<file path="config.mk">
export PLATFORM = ihp-sg13g2
export DESIGN_NAME = alu_cmd_sequencer
export DESIGN_NICKNAME = d
export VERILOG_FILES = /design/src/rtl/alu_pkg.sv /design/src/rtl/alu_cmd_fifo.sv /design/src/rtl/alu_cmd_sequencer.sv
export SDC_FILE = /design/constraint.sdc
export NUM_CORES = 1
export LEC_CHECK = 0
export ABC_AREA = 1
export BUFFER_PORTS_ARGS = -buffer_cell sg13g2_buf_2
export CORE_MARGIN = 20
export CORE_UTILIZATION = 52
export DETAILED_ROUTE_END_ITERATION = 7
export PLACE_DENSITY = 0.77
export SLEW_MARGIN = 20
export SYNTH_ARGS = -nofsm -noshare
export SYNTH_HDL_FRONTEND = slang
export SYNTH_HIERARCHICAL = 1
export SYNTH_SLANG_ARGS = --single-unit
</file>
<file path="constraint.sdc">
create_clock -name clk -period 1.2 [get_ports clk]
set_input_delay 0.06 -clock clk [delete_from_list [all_inputs] [get_ports clk]]
set_output_delay 0.06 -clock clk [all_outputs]
set_load 0.01 [all_outputs]
</file>
<file path="src/rtl/alu_pkg.sv">
// Shared definitions for the ALU command sequencer: default widths, ALU select codes
// and the sequencer state encoding.
package alu_pkg;

  localparam int unsigned DATA_W_DEF = 8;
  localparam int unsigned SEL_W_DEF  = 4;

  localparam logic [3:0] ALU_ADD  = 4'd0;
  localparam logic [3:0] ALU_SUB  = 4'd1;
  localparam logic [3:0] ALU_MUL  = 4'd2;
  localparam logic [3:0] ALU_DIV  = 4'd3;
  localparam logic [3:0] ALU_SHL  = 4'd4;
  localparam logic [3:0] ALU_SHR  = 4'd5;
  localparam logic [3:0] ALU_ROL  = 4'd6;
  localparam logic [3:0] ALU_ROR  = 4'd7;
  localparam logic [3:0] ALU_AND  = 4'd8;
  localparam logic [3:0] ALU_OR   = 4'd9;
  localparam logic [3:0] ALU_XOR  = 4'd10;
  localparam logic [3:0] ALU_NOR  = 4'd11;
  localparam logic [3:0] ALU_NAND = 4'd12;
  localparam logic [3:0] ALU_XNOR = 4'd13;
  localparam logic [3:0] ALU_GT   = 4'd14;
  localparam logic [3:0] ALU_EQ   = 4'd15;

  typedef enum logic [1:0] {
    ST_IDLE   = 2'd0,
    ST_DRIVE  = 2'd1,
    ST_RESULT = 2'd2
  } seq_state_e;

endpackage

</file>
<file path="src/rtl/alu_cmd_fifo.sv">
// Synchronous command FIFO; head entry is visible on rd_data whenever empty is low.
module alu_cmd_fifo #(
  parameter int unsigned WIDTH = 20,
  parameter int unsigned DEPTH = 4
) (
  input  logic                     clk,
  input  logic                     rst,
  input  logic                     push,
  input  logic [WIDTH-1:0]         wr_data,
  input  logic                     pop,
  output logic [WIDTH-1:0]         rd_data,
  output logic                     full,
  output logic                     empty,
  output logic [$clog2(DEPTH):0]   count
);

  localparam int unsigned PTR_W = $clog2(DEPTH);
  localparam int unsigned CNT_W = PTR_W + 1;

  logic [WIDTH-1:0] r_mem [DEPTH];
  logic [PTR_W-1:0] r_wr_ptr;
  logic [PTR_W-1:0] r_rd_ptr;
  logic [CNT_W-1:0] r_count;
  logic             w_push;
  logic             w_pop;

  assign w_push  = push && !full;
  assign w_pop   = pop && !empty;
  assign full    = (r_count == CNT_W'(DEPTH));
  assign empty   = (r_count == '0);
  assign count   = r_count;
  assign rd_data = r_mem[r_rd_ptr];

  // Pointers wrap naturally because DEPTH is a power of two
  always_ff @(posedge clk) begin
    if (rst) begin
      r_wr_ptr <= '0;
      r_rd_ptr <= '0;
      r_count  <= '0;
    end else begin
      if (w_push) r_wr_ptr <= r_wr_ptr + PTR_W'(1);
      if (w_pop)  r_rd_ptr <= r_rd_ptr + PTR_W'(1);
      case ({w_push, w_pop})
        2'b10:   r_count <= r_count + CNT_W'(1);
        2'b01:   r_count <= r_count - CNT_W'(1);
        default: r_count <= r_count;
      endcase
    end
  end

  always_ff @(posedge clk) begin
    if (w_push) r_mem[r_wr_ptr] <= wr_data;
  end

endmodule

</file>
<file path="src/rtl/alu_cmd_sequencer.sv">
// Issue stage for the 8-bit ALU: queues commands, drives them onto the ALU inputs one
// at a time, waits SETTLE cycles, then returns each captured result in command order.
module alu_cmd_sequencer
  import alu_pkg::*;
#(
  parameter int unsigned DATA_W = DATA_W_DEF,
  parameter int unsigned SEL_W  = SEL_W_DEF,
  parameter int unsigned DEPTH  = 4,
  parameter int unsigned SETTLE = 1
) (
  input  logic              clk,
  input  logic              rst,
  input  logic              cmd_valid,
  output logic              cmd_ready,
  input  logic [DATA_W-1:0] cmd_a,
  input  logic [DATA_W-1:0] cmd_b,
  input  logic [SEL_W-1:0]  cmd_sel,
  output logic [DATA_W-1:0] alu_a,
  output logic [DATA_W-1:0] alu_b,
  output logic [SEL_W-1:0]  alu_sel,
  input  logic [DATA_W-1:0] alu_out,
  input  logic              alu_carry,
  output logic              res_valid,
  input  logic              res_ready,
  output logic [DATA_W-1:0] res_data,
  output logic              res_carry,
  output logic [SEL_W-1:0]  res_sel,
  output logic              busy
);

  localparam int unsigned FIFO_W = 2 * DATA_W + SEL_W;
  localparam int unsigned CNT_W  = (SETTLE > 1) ? $clog2(SETTLE) : 1;
  localparam int unsigned FCNT_W = $clog2(DEPTH) + 1;
  localparam logic [CNT_W-1:0] CNT_INIT = CNT_W'(SETTLE - 1);

  seq_state_e         r_state;
  seq_state_e         w_state_nxt;
  logic [CNT_W-1:0]   r_cnt;
  logic [CNT_W-1:0]   w_cnt_nxt;
  logic               w_pop;
  logic               w_capture;
  logic               w_res_clr;

  logic               w_push;
  logic [FIFO_W-1:0]  w_fifo_wr;
  logic [FIFO_W-1:0]  w_fifo_rd;
  logic               w_full;
  logic               w_empty;
  logic [FCNT_W-1:0]  w_count;

  logic [DATA_W-1:0]  r_alu_a;
  logic [DATA_W-1:0]  r_alu_b;
  logic [SEL_W-1:0]   r_alu_sel;
  logic               r_res_valid;
  logic [DATA_W-1:0]  r_res_data;
  logic               r_res_carry;
  logic [SEL_W-1:0]   r_res_sel;

  assign cmd_ready = !w_full && !rst;
  assign w_push    = cmd_valid && cmd_ready;
  assign w_fifo_wr = {cmd_a, cmd_b, cmd_sel};

  alu_cmd_fifo #(
    .WIDTH (FIFO_W),
    .DEPTH (DEPTH)
  ) u_fifo (
    .clk     (clk),
    .rst     (rst),
    .push    (w_push),
    .wr_data (w_fifo_wr),
    .pop     (w_pop),
    .rd_data (w_fifo_rd),
    .full    (w_full),
    .empty   (w_empty),
    .count   (w_count)
  );

  // Next-state and control decode
  always_comb begin
    w_state_nxt = r_state;
    w_cnt_nxt   = r_cnt;
    w_pop       = 1'b0;
    w_capture   = 1'b0;
    w_res_clr   = 1'b0;
    case (r_state)
      ST_IDLE: begin
        if (!w_empty) begin
          w_pop       = 1'b1;
          w_cnt_nxt   = CNT_INIT;
          w_state_nxt = ST_DRIVE;
        end
      end
      ST_DRIVE: begin
        if (r_cnt == '0) begin
          w_capture   = 1'b1;
          w_state_nxt = ST_RESULT;
        end else begin
          w_cnt_nxt = r_cnt - CNT_W'(1);
        end
      end
      ST_RESULT: begin
        if (r_res_valid && res_ready) begin
          w_res_clr = 1'b1;
          if (!w_empty) begin
            w_pop       = 1'b1;
            w_cnt_nxt   = CNT_INIT;
            w_state_nxt = ST_DRIVE;
          end else begin
            w_state_nxt = ST_IDLE;
          end
        end
      end
      default: w_state_nxt = ST_IDLE;
    endcase
  end

  always_ff @(posedge clk) begin
    if (rst) begin
      r_state <= ST_IDLE;
      r_cnt   <= '0;
    end else begin
      r_state <= w_state_nxt;
      r_cnt   <= w_cnt_nxt;
    end
  end

  // ALU drive holds the last command after capture so ALU_Out stays stable
  always_ff @(posedge clk) begin
    if (rst) begin
      r_alu_a     <= '0;
      r_alu_b     <= '0;
      r_alu_sel   <= '0;
      r_res_valid <= 1'b0;
      r_res_data  <= '0;
      r_res_carry <= 1'b0;
      r_res_sel   <= '0;
    end else begin
      if (w_pop) begin
        r_alu_a   <= w_fifo_rd[FIFO_W-1 -: DATA_W];
        r_alu_b   <= w_fifo_rd[SEL_W +: DATA_W];
        r_alu_sel <= w_fifo_rd[SEL_W-1:0];
      end
      if (w_capture) begin
        r_res_valid <= 1'b1;
        r_res_data  <= alu_out;
        r_res_carry <= alu_carry;
        r_res_sel   <= r_alu_sel;
      end else if (w_res_clr) begin
        r_res_valid <= 1'b0;
      end
    end
  end

  assign alu_a     = r_alu_a;
  assign alu_b     = r_alu_b;
  assign alu_sel   = r_alu_sel;
  assign res_valid = r_res_valid;
  assign res_data  = r_res_data;
  assign res_carry = r_res_carry;
  assign res_sel   = r_res_sel;
  assign busy      = (r_state != ST_IDLE) || (w_count != '0);

endmodule

</file>
==> results of run 1 <==
==> how the worst min path moves through the flow <==
stage,cells past startpoint,endpoint
2_1_floorplan,1,u_fifo/count[1]$_SDFFE_PP0P_
3_3_place_gp,3,res_data[5]$_SDFFE_PP0P_
3_5_place_dp,3,res_data[5]$_SDFFE_PP0P_
4_1_cts,5,u_fifo/r_wr_ptr[0]$_SDFFE_PP0P_
5_1_grt,5,u_fifo/r_wr_ptr[0]$_SDFFE_PP0P_
6_report,5,u_fifo/r_wr_ptr[0]$_SDFFE_PP0P_
==> worst max-delay path: stages, from the launching register on <==
cell and delay, ps:
dfrbpq_2 190, nor2_2 60, nand2_2 40, inv_2 30, nor2_2 50, and2_2 140, inv_2 40, a21oi_2 80
buf_1 140, nand3_1 120, nand3_1 70, nand2_1 60, nor2b_1 80
==> synth_stat cells, types with 2 or more instances <==
| cell type | number |
|---|---|
| a21oi_1 | 48 |
| a22oi_1 | 20 |
| buf_1 | 21 |
| buf_2 | 12 |
| buf_4 | 8 |
| buf_8 | 2 |
| dfrbpq_1 | 126 |
| inv_1 | 33 |
| inv_4 | 2 |
| nand2_1 | 157 |
| nand2_2 | 6 |
| nand3_1 | 5 |
| nand3b_1 | 21 |
| nor2_1 | 66 |
| nor2_2 | 11 |
| nor2b_1 | 3 |
| nor3_1 | 6 |
| nor3_2 | 11 |
| o21ai_1 | 83 |
| tiehi | 2 |
==> state kept, by name (all words and copies together), names as in the netlist, named ones only <==
signal           cells
alu_a                8
res_carry            1
r_state              2
res_sel              4
u_fifo/count         3
alu_sel              4
u_fifo/r_mem        80
alu_b                8
u_fifo/r_wr_ptr      2
res_data             8
u_fifo/r_rd_ptr      2
r_cnt                1
res_valid            1
==> cells by family (layout without fill, tap and decap cells) <==
kind of cell / count (synthesis) / count (layout) / synth area share
AOI/OAI and AO/OA: 152 / 152 / 0.1333
xor gates and xnor gates: 2 / 2 / 0.002725
buffers and inverters: 79 / 280 / 0.05943
DFF: 126 / 126 / 0.5793
other: 2 / 126 / 0.001362
and+or+nand+nor: 287 / 287 / 0.2239
==> layout make-up <==
cell class,count,area share
Multi-Input combinational cell,441,0.2594
Timing Repair Buffer,193,0.1557
Inverter,36,0.01432
Sequential cell,126,0.4095
Clock inverter,2,0.0007219
Tie cell,126,0.06064
Clock buffer,49,0.09975
==> per-layer routing <==
metal   share of wire  routed length, um  vias to the layer above  GRT usage
Metal1              -                  -                     2753          -
Metal2           0.53              11340                     2370     0.2104
Metal3           0.43               9246                      139     0.1316
Metal4          0.036                771                        0   0.001882
Metal5              0                  0                        -          0
==> power groups by stage <==
stage	sequential, mW	combinational [mW]	clock, mW
after floorplan	8.24	2.56	0
after global placement	8.28	3.64	0
after detailed placement	8.32	3.77	0
after CTS	8.29	3.96	5.53
after global routing	8.41	4.66	5.72
final	8.31	4.14	5.48
==> what timing repair did <==
action,CTS,global route
hold buffers,31,0
pin swaps,5,18
gates cloned,0,0
setup endpoints to repair,65,102
endpoints found under the hold margin,92,0
setup buffers,8,11
gates resized for setup,19,50
==> results.yml, run 1 <==
run_status:
  status: "finished with violations"
  violations: "fanout limit, setup timing"
floorplan:
  core_sq_mm: 0.01994
  die_y_um: 183.2
  die_x_um: 183.2
  initial_utilization: 0.5344
  dieArea_sq_mm: 0.03354
  num_rows: 37
  pin_count: 69
  num_tap_cells: 0
setup_path:
  reg2reg_slack_ps: -20
  end_kind: "flop"
  endpoint: "u_fifo/count[2]$_SDFFE_PP0P_"
  timing.reg2reg.worst_path_depth: 12
  crit_fanout: 4
  critical_path_class: "flop to flop"
  start_kind: "flop"
  arrival_ps: 1460
  cp-startpoint: "u_fifo/count[1]$_SDFFE_PP0P_"
  worstReg2RegEnd: "u_fifo/count[2]$_SDFFE_PP0P_"
  required_ps: 1440
  reg2reg_from: "u_fifo/count[1]$_SDFFE_PP0P_"
cts:
  cts.clk_slew.worst_paths_ps: 20
  numClockSinks: 126
  htreeDepth: 5
  cts_buffers: 49
  cts_tree: "done"
  cts_buffer_depth: 3
  clockRootBuffer: "buf_8"
  clk_latency_ps: 370
placement:
  gp_congestion: 0.5307
  port_buffers: 68
  dp_slack_ps: -106.0
  dp_hpwl_mm: 15.12
  dpl.cell_count: 875
  place_area_sq_mm: 0.01243
timing:
  drv_slew: 0
  slew_headroom: 0.8886
  clock-skew-final_ps: 11.11
  max_freq_mhz: 817.1
  setup_tns_ps: -160.9
  setup_viol: 17
  hold-worst-slack_ps: 158.0
  finalCriticalPeriod_ps: 1224
  rsz0062_at_grt: "true"
  fin_ws_ps: -23.87
  worst_pin_slew_ps: 279.3
  drv_fanout: 1
  hold_viol: 0
  period_share: 1.020
layout:
  final_area_sq_mm: 0.01508
  fillers: 784
  syn_to_final_growth_pct: 41.51
  fin_util: 0.7563
  layout_commonest_cell: "nand2_1"
  instances_no_fill: 973
  multiInputGateArea_sq_mm: 0.003912
  drive_above_1_share: 0.2199
  final_cell_mix: "143 x nand2_1, 126 x tiehi, 125 x dfrbpq_1"
  antenna_cells: 0
  ff_latch_area_sq_mm: 0.006174
  nets: 1006
synth:
  avgSynthCellArea_sq_um: 16.44
  synth_area_leaders: "dfrbpq_1 58%, nand2_1 11%, o21ai_1 7.1%"
  ys.flop_type: "dfrbpq_1"
  netlist_instances: 648
  netlist-cell-type-count: 25
  ys_ff_latch: 126
  yosys.area.top_type: "dfrbpq_1"
  synth_top_area_frac: 0.5793
  netlist_area_sq_mm: 0.01066
  ys.warnings.count: 4
  seq_area_frac_synth: 0.5793
grt:
  antenna_found_initial: 0
  grt_pass1_wl_mm: 33.21
  grt_max_degree: 17
  grt_overflow: 0
  grt_pass1_vias: 5350
  grtUsageTotal: 0.08367
detailed_routing:
  drt-pass1-iter-count: 4
  wl_mm: 21.36
  via_count: 5262
  drt.antenna.violating_nets: 0
  wire_per_inst_um: 21.95
  drc: 0
  drtIter0Drc: 311
  via_per_inst: 5.408
min_path:
  min_from: "cmd_valid"
  hold_class: "primary input to flop"
pwr:
  power.total_mw: 17.93
  p_per_area_mw_per_mm2: 1189
  power_frac_clock: 0.306
  leakage_nw: 439.6
  power.switching_mw: 4.424
  p_int_mw: 13.51
  pwr-share-comb: 0.231
  vdd_ir_drop_max_mv: 31.79
  pwr-share-seq: 0.463
  switching_share: 0.2467
run:
  max-cap-violations: 0
(Power assumes the default switching activity.)
==> run 2, diff against run 1 <==
- RECOVER_POWER: not set -> 50
- clock period: 1.2 -> 1.1 ns (I/O delays scaled with it)
==> run 2 against run 1 <==
- the run still ends with fanout limit, setup timing unresolved
- routed wire length increased by 8.3%
- global-route usage increased by 0.45 points
- die area unchanged
- clock power increased by 10%
- final area increased by 2.8%
- clock skew about the same
- register-to-register slack got worse by 40 ps
- total power increased by 13%
- critical path depth unchanged
- non-clock buffer count increased by 5
- highest routed layer unchanged
==> results.yml, run 2 (synthesis gave the netlist of run 1 again) <==
setup_path:
  cp.depth: 12
  cp_top_family: "simple AND/OR/NAND/NOR gates"
  endpoint: "u_fifo/r_mem[2][1]$_DFFE_PP_"
  arrival_ps: 1410
  slowest_stage: "dfrbpq_2"
  path_cells: "nor2_2 > nand2_2 > inv_2 > nor2_2 > and2_2 > inv_2 > a21oi_2 > nand3_1 > buf_2 > buf_4 > nand2_1 > o21ai_1"
  end_kind: "flop"
  worstReg2RegEnd: "u_fifo/r_mem[2][1]$_DFFE_PP_"
  timing.reg2reg.worst_path_depth: 12
  reg2reg_slack_ps: -70
  max_stage_delay_ps: 180
  start_kind: "flop"
  required_ps: 1340
  crit_fanout: 5
  critical_path_class: "flop to flop"
  cp-startpoint: "u_fifo/count[0]$_SDFFE_PP0P_"
  path_buf_inv: 4
  reg2reg_from: "u_fifo/count[0]$_SDFFE_PP0P_"
cts:
  cts_buffers: 49
  clk_latency_ps: 370
  cts_tree: "done"
  htreeDepth: 5
  cts_buffer_depth: 3
  numClockSinks: 126
  clockRootBuffer: "buf_8"
  cts.clk_slew.worst_paths_ps: 30
layout:
  nets: 1011
  largest_reg_flops: 80
  layout_commonest_cell: "nand2_1"
  drive_above_1_share: 0.2194
  fin_util: 0.7775
  syn_to_final_growth_pct: 45.48
  final_cell_mix: "133 x nand2_1, 126 x tiehi, 122 x dfrbpq_1"
  top_register: "u_fifo/r_mem"
  final_area_sq_mm: 0.01550
  antenna_cells: 0
floorplan:
  num_rows: 37
  die_y_um: 183.2
  pin_count: 69
  core_sq_mm: 0.01994
  initial_utilization: 0.5344
  dieArea_sq_mm: 0.03354
  num_tap_cells: 0
  die_x_um: 183.2
pwr:
  p_int_mw: 15.09
  pwr-share-comb: 0.250
  power.total_mw: 20.18
  leakage_nw: 422.1
  p_per_area_mw_per_mm2: 1302
  switching_share: 0.2519
  power.switching_mw: 5.083
  pwr-share-seq: 0.451
  power_frac_clock: 0.299
  vdd_ir_drop_max_mv: 35.39
timing:
  period_share: 1.062
  hold_viol: 0
  drv_slew: 0
  clock-skew-final_ps: 11.41
  max_freq_mhz: 856.1
  fin_ws_ps: -68.14
  rsz0062_at_grt: "true"
  finalCriticalPeriod_ps: 1168
  setup_viol: 80
  drv_fanout: 1
  worst_pin_slew_ps: 220.9
  slew_headroom: 0.9119
detailed_routing:
  wl_mm: 23.13
  via_count: 5375
  drt.antenna.violating_nets: 0
  drtIter0Drc: 298
  wire_per_inst_um: 23.60
  drt-pass1-iter-count: 4
  drc: 0
  via_per_inst: 5.485
placement:
  port_buffers: 68
  dp_hpwl_mm: 15.57
  dp_slack_ps: -74.08
  gp_congestion: 0.5092
  place_area_sq_mm: 0.01269
run_status:
  status: "finished with violations"
  violations: "fanout limit, setup timing"
run:
  max-cap-violations: 0
grt:
  antenna_found_initial: 0
  grt_pass1_wl_mm: 34.32
  grt_max_degree: 17
  grt_overflow: 0
  grtUsageTotal: 0.08812
  grt_pass1_vias: 5374
min_path:
  hold_class: "primary input to flop"
==> run 2: layer usage <==
layer	vias up	wire length, um	share of wire	track usage
Metal2	2437	12890	0.56	0.2317
Metal1	2767	-	-	-
Metal4	0	869	0.038	0.002017
Metal5	-	0	0	0
Metal3	171	9365	0.40	0.1309
==> run 2: what timing repair did <==
| item | in CTS | in global routing |
|---|---|---|
| gates cloned | 0 | 0 |
| hold buffers | 30 | 1 |
| endpoints found under the setup margin | 72 | 109 |
| pin swaps | 12 | 12 |
| endpoints found under the hold margin | 92 | 4 |
| resized for setup | 40 | 59 |
| setup buffers | 12 | 4 |
==> run 2: cell type report <==
type	instances	area (sq um)
flip-flops and latches	126	6180
fillers	761	4436
multi-input cells	441	3970
inverters	36	223.2
repair buffers	198	2685
clock buffers	51	1519
clock inverters	2	10.89
tie cells	126	914.5
==> run 2: stage by stage <==
stage / cells / hold slack, ps / setup TNS (ps)
finish: 980 / 206.2 / -2471
detailed placement: 884 / 240.9 / -1822
global placement: 884 / 237.6 / -630.3
floorplan: 772 / 107.7 / -1651
global route: 980 / 226.6 / -6991
CTS: 979 / -37.13 / -624.9
==> run 2: worst min path at each step <==
stage | startpoint | end | slack, ps | cells after the start
finish | cmd_valid | u_fifo/r_wr_ptr[0]$_SDFFE_PP0P_ | 210 | 7
global route | alu_out[2] | res_data[2]$_SDFFE_PP0P_ | 230 | 4
CTS | cmd_b[5] | u_fifo/r_mem[0][9]$_DFFE_PP_ | -40 | 3
detailed placement | alu_out[2] | res_data[2]$_SDFFE_PP0P_ | 240 | 3
global placement | alu_out[5] | res_data[5]$_SDFFE_PP0P_ | 240 | 3
floorplan | rst | u_fifo/count[1]$_SDFFE_PP0P_ | 110 | 1
==> run 2: power by group through the flow <==
stage / Clock [mW] / Combinational, mW / Sequential [mW]
6_report: 6.04 / 5.05 / 9.09
5_1_grt: 6.30 / 5.59 / 9.21
4_1_cts: 6.09 / 4.74 / 9.06
3_5_place_dp: 0 / 4.48 / 9.08
3_3_place_gp: 0 / 4.34 / 9.04
2_1_floorplan: 0 / 2.86 / 8.99
==> run 2: tightest hold or removal path, cell delays in order <==
cell and delay, ps:
buf_2 60, and2_2 100, inv_2 30, a21oi_2 30, buf_1 110, nor2_1 90, nor3_2 40
==> run 3, diff against run 2 <==
- PLACE_DENSITY: 0.77 -> 0.78
- SYNTH_HIERARCHICAL: 1 -> not set
==> run 3 against run 2 <==
- the flow finishes with violations (hold timing, fanout limit, setup timing)
- non-clock buffer count is 9 lower
- utilization is 2.0 points lower
- sequential power is 3.3% lower
- combinational power is 18% lower
- worst setup slack better by 14 ps
- routed wire length is 2.0% lower
- critical path type unchanged
- highest routed layer is now Metal5
==> results.yml, run 3 <==
detailed_routing:
  wl_mm: 22.66
  route.metal4.wl_mm: 1.313
  drt-pass1-iter-count: 5
  wl_metal2_mm: 12.23
  via_count: 5373
  dr_wl_metal3_mm: 9.088
  drtIter0Drc: 321
  wire_per_inst_um: 23.67
  via_per_inst: 5.614
  drt.antenna.violating_nets: 0
  drc: 0
synth:
  synth_most_common_cell: "o21ai_1"
  ys_ff_latch: 124
  ys.flop_type: "dfrbpq_1"
  yosys.area.top_type: "dfrbpq_1"
  netlist_area_sq_mm: 0.01033
  avgSynthCellArea_sq_um: 16.30
  synth_area_leaders: "dfrbpq_1 59%, o21ai_1 15%, nand2_1 5.5%"
  seq_area_frac_synth: 0.5880
  netlist-cell-type-count: 22
  netlist_instances: 634
  synth_top_area_frac: 0.5880
  ys.warnings.count: 1
  synth_commonest_cells: "173 x o21ai_1, 124 x dfrbpq_1, 82 x inv_1, 78 x nand2_1, 57 x a21oi_1"
cts:
  clockRootBuffer: "buf_8"
  cts_buffer_depth: 3
  htreeDepth: 5
  cts_tree: "done"
  numClockSinks: 124
  clk_latency_ps: 370
  cts.clk_slew.worst_paths_ps: 20
  hold_buffers: 30
  cts_buffers: 49
setup_path:
  arrival_ps: 1380
  required_ps: 1320
  cp.depth: 11
  end_kind: "flop"
  path_buf_inv: 5
  path_cells: "nor2_2 > nand2_2 > nand3_1 > buf_4 > nor2b_2 > buf_1 > buf_2 > buf_1 > buf_2 > nor2_2 > nor3_2"
  cp_top_family: "buffers and inverters"
  max_stage_delay_ps: 190
  slowest_stage: "dfrbpq_2"
  timing.reg2reg.worst_path_depth: 11
  critical_path_class: "flop to flop"
  start_kind: "flop"
  crit_fanout: 3
layout:
  fillers: 749
  top_register: "u_fifo.r_mem"
  final_cell_mix: "173 x o21ai_1, 124 x tiehi, 122 x dfrbpq_1"
  layout_commonest_cell: "o21ai_1"
  antenna_cells: 0
  nets: 988
  syn_to_final_growth_pct: 40.38
  drive_above_1_share: 0.1870
  final_area_sq_mm: 0.01450
  largest_reg_flops: 80
placement:
  place_area_sq_mm: 0.01214
  gp_congestion: 0.5699
  dp_hpwl_mm: 14.45
  dp_slack_ps: -75.02
  port_buffers: 68
grt:
  grt_pass1_wl_mm: 34.77
  grtUsageTotal: 0.09082
  grt_overflow: 0
  antenna_found_initial: 0
  grt_pass1_vias: 5287
  grt_max_degree: 17
timing:
  setup_tns_ps: -140.0
  worst_pin_slew_ps: 209.7
  clock-skew-final_ps: 11.29
  hold_viol: 4
  drv_slew: 0
  setup_viol: 8
  drv_fanout: 1
  max_freq_mhz: 866.8
  period_share: 1.049
  finalCriticalPeriod_ps: 1154
  slew_headroom: 0.9164
  rsz0062_at_grt: "true"
  fin_ws_ps: -53.70
  hold-worst-slack_ps: -50.22
run_status:
  status: "finished with violations"
  violations: "hold timing, fanout limit, setup timing"
pwr:
  leakage_nw: 422.1
  vdd_ir_drop_max_mv: 22.01
  p_per_area_mw_per_mm2: 1306
floorplan:
  initial_utilization: 0.5398
  num_rows: 36
  die_x_um: 181.0
  pin_count: 69
  dieArea_sq_mm: 0.03274
  num_tap_cells: 0
  core_sq_mm: 0.01914
  die_y_um: 181.0
run:
  max-cap-violations: 0
min_path:
  hold_class: "primary input to flop"
  whs_path_depth: 3
-- run 3: layout make-up --
class,count,area [sq um],share of cell area
flip-flops and latches,124,6078,0.4191
multi-input cells,383,3373,0.2326
repair buffers,189,2146,0.1480
clock buffers,49,1504,0.1037
tie cells,124,899.9,0.06205
inverters,84,479.0,0.03303
clock inverters,4,21.77,0.001501
-- run 3: what timing repair did --
action | 4_1_cts | 5_1_grt
endpoints found under the hold margin | 92 | 4
pin swaps | 8 | 11
setup endpoints to repair | 85 | 112
resized for setup | 19 | 39
setup buffers | 12 | 7
-- run 3: through the flow --
step / instances / power [mW] / utilization
after floorplan: 757 / 11.01 / -
after detailed placement: 857 / 12.45 / 0.6343
after global routing: 957 / 19.75 / 0.7578
after CTS: 951 / 18.65 / 0.7493
final: 957 / 18.94 / 0.7578
after global placement: 857 / 12.24 / 0.6343
-- run 3: per-layer routing --
| layer | vias up | part of all wire | GRT usage |
|---|---|---|---|
| Metal5 | - | 0.00097 | 0 |
| Metal4 | 5 | 0.058 | 0.004238 |
| Metal3 | 224 | 0.40 | 0.1335 |
| Metal2 | 2450 | 0.54 | 0.2383 |
| Metal1 | 2694 | - | - |
-- run 3: path summary, 6_finish.rpt --
check                                from                               to  slack (ps)
min reg2reg         alu_a[1]$_SDFFE_PP0P_            alu_a[1]$_SDFFE_PP0P_         280
max          u_fifo.count[0]$_SDFFE_PP0P_  u_fifo.r_wr_ptr[1]$_SDFFE_PP0P_         -50
max reg2reg  u_fifo.count[0]$_SDFFE_PP0P_  u_fifo.r_wr_ptr[1]$_SDFFE_PP0P_         -50
min                            cmd_sel[2]     u_fifo.r_mem[0][2]$_DFFE_PP_         -50
-- run 3: worst reg2reg max path: cells and delay by family (launching register included) --
family / cells / stage delay (ps)
buffers and inverters: 5 / 440
AND/OR/NAND/NOR: 6 / 380
flip-flops: 1 / 190
-- run 3: cell families (layout without fill, tap and decap cells) --
kind of cell / count (synthesis) / in the layout / share of synthesized area
flops: 124 / 124 / 0.5880
simple gates: 152 / 152 / 0.1200
xor+xnor: 1 / 1 / 0.001405
compound gates: 230 / 230 / 0.2020
buf+inv: 126 / 326 / 0.08799
other cells: 1 / 124 / 0.0007025
-- run 3: power breakdown --
part           total, mW  internal (mW)  switching [mW]
clock network       6.03           4.31            1.71
registers           8.79           8.23           0.558
logic               4.12           1.67            2.45
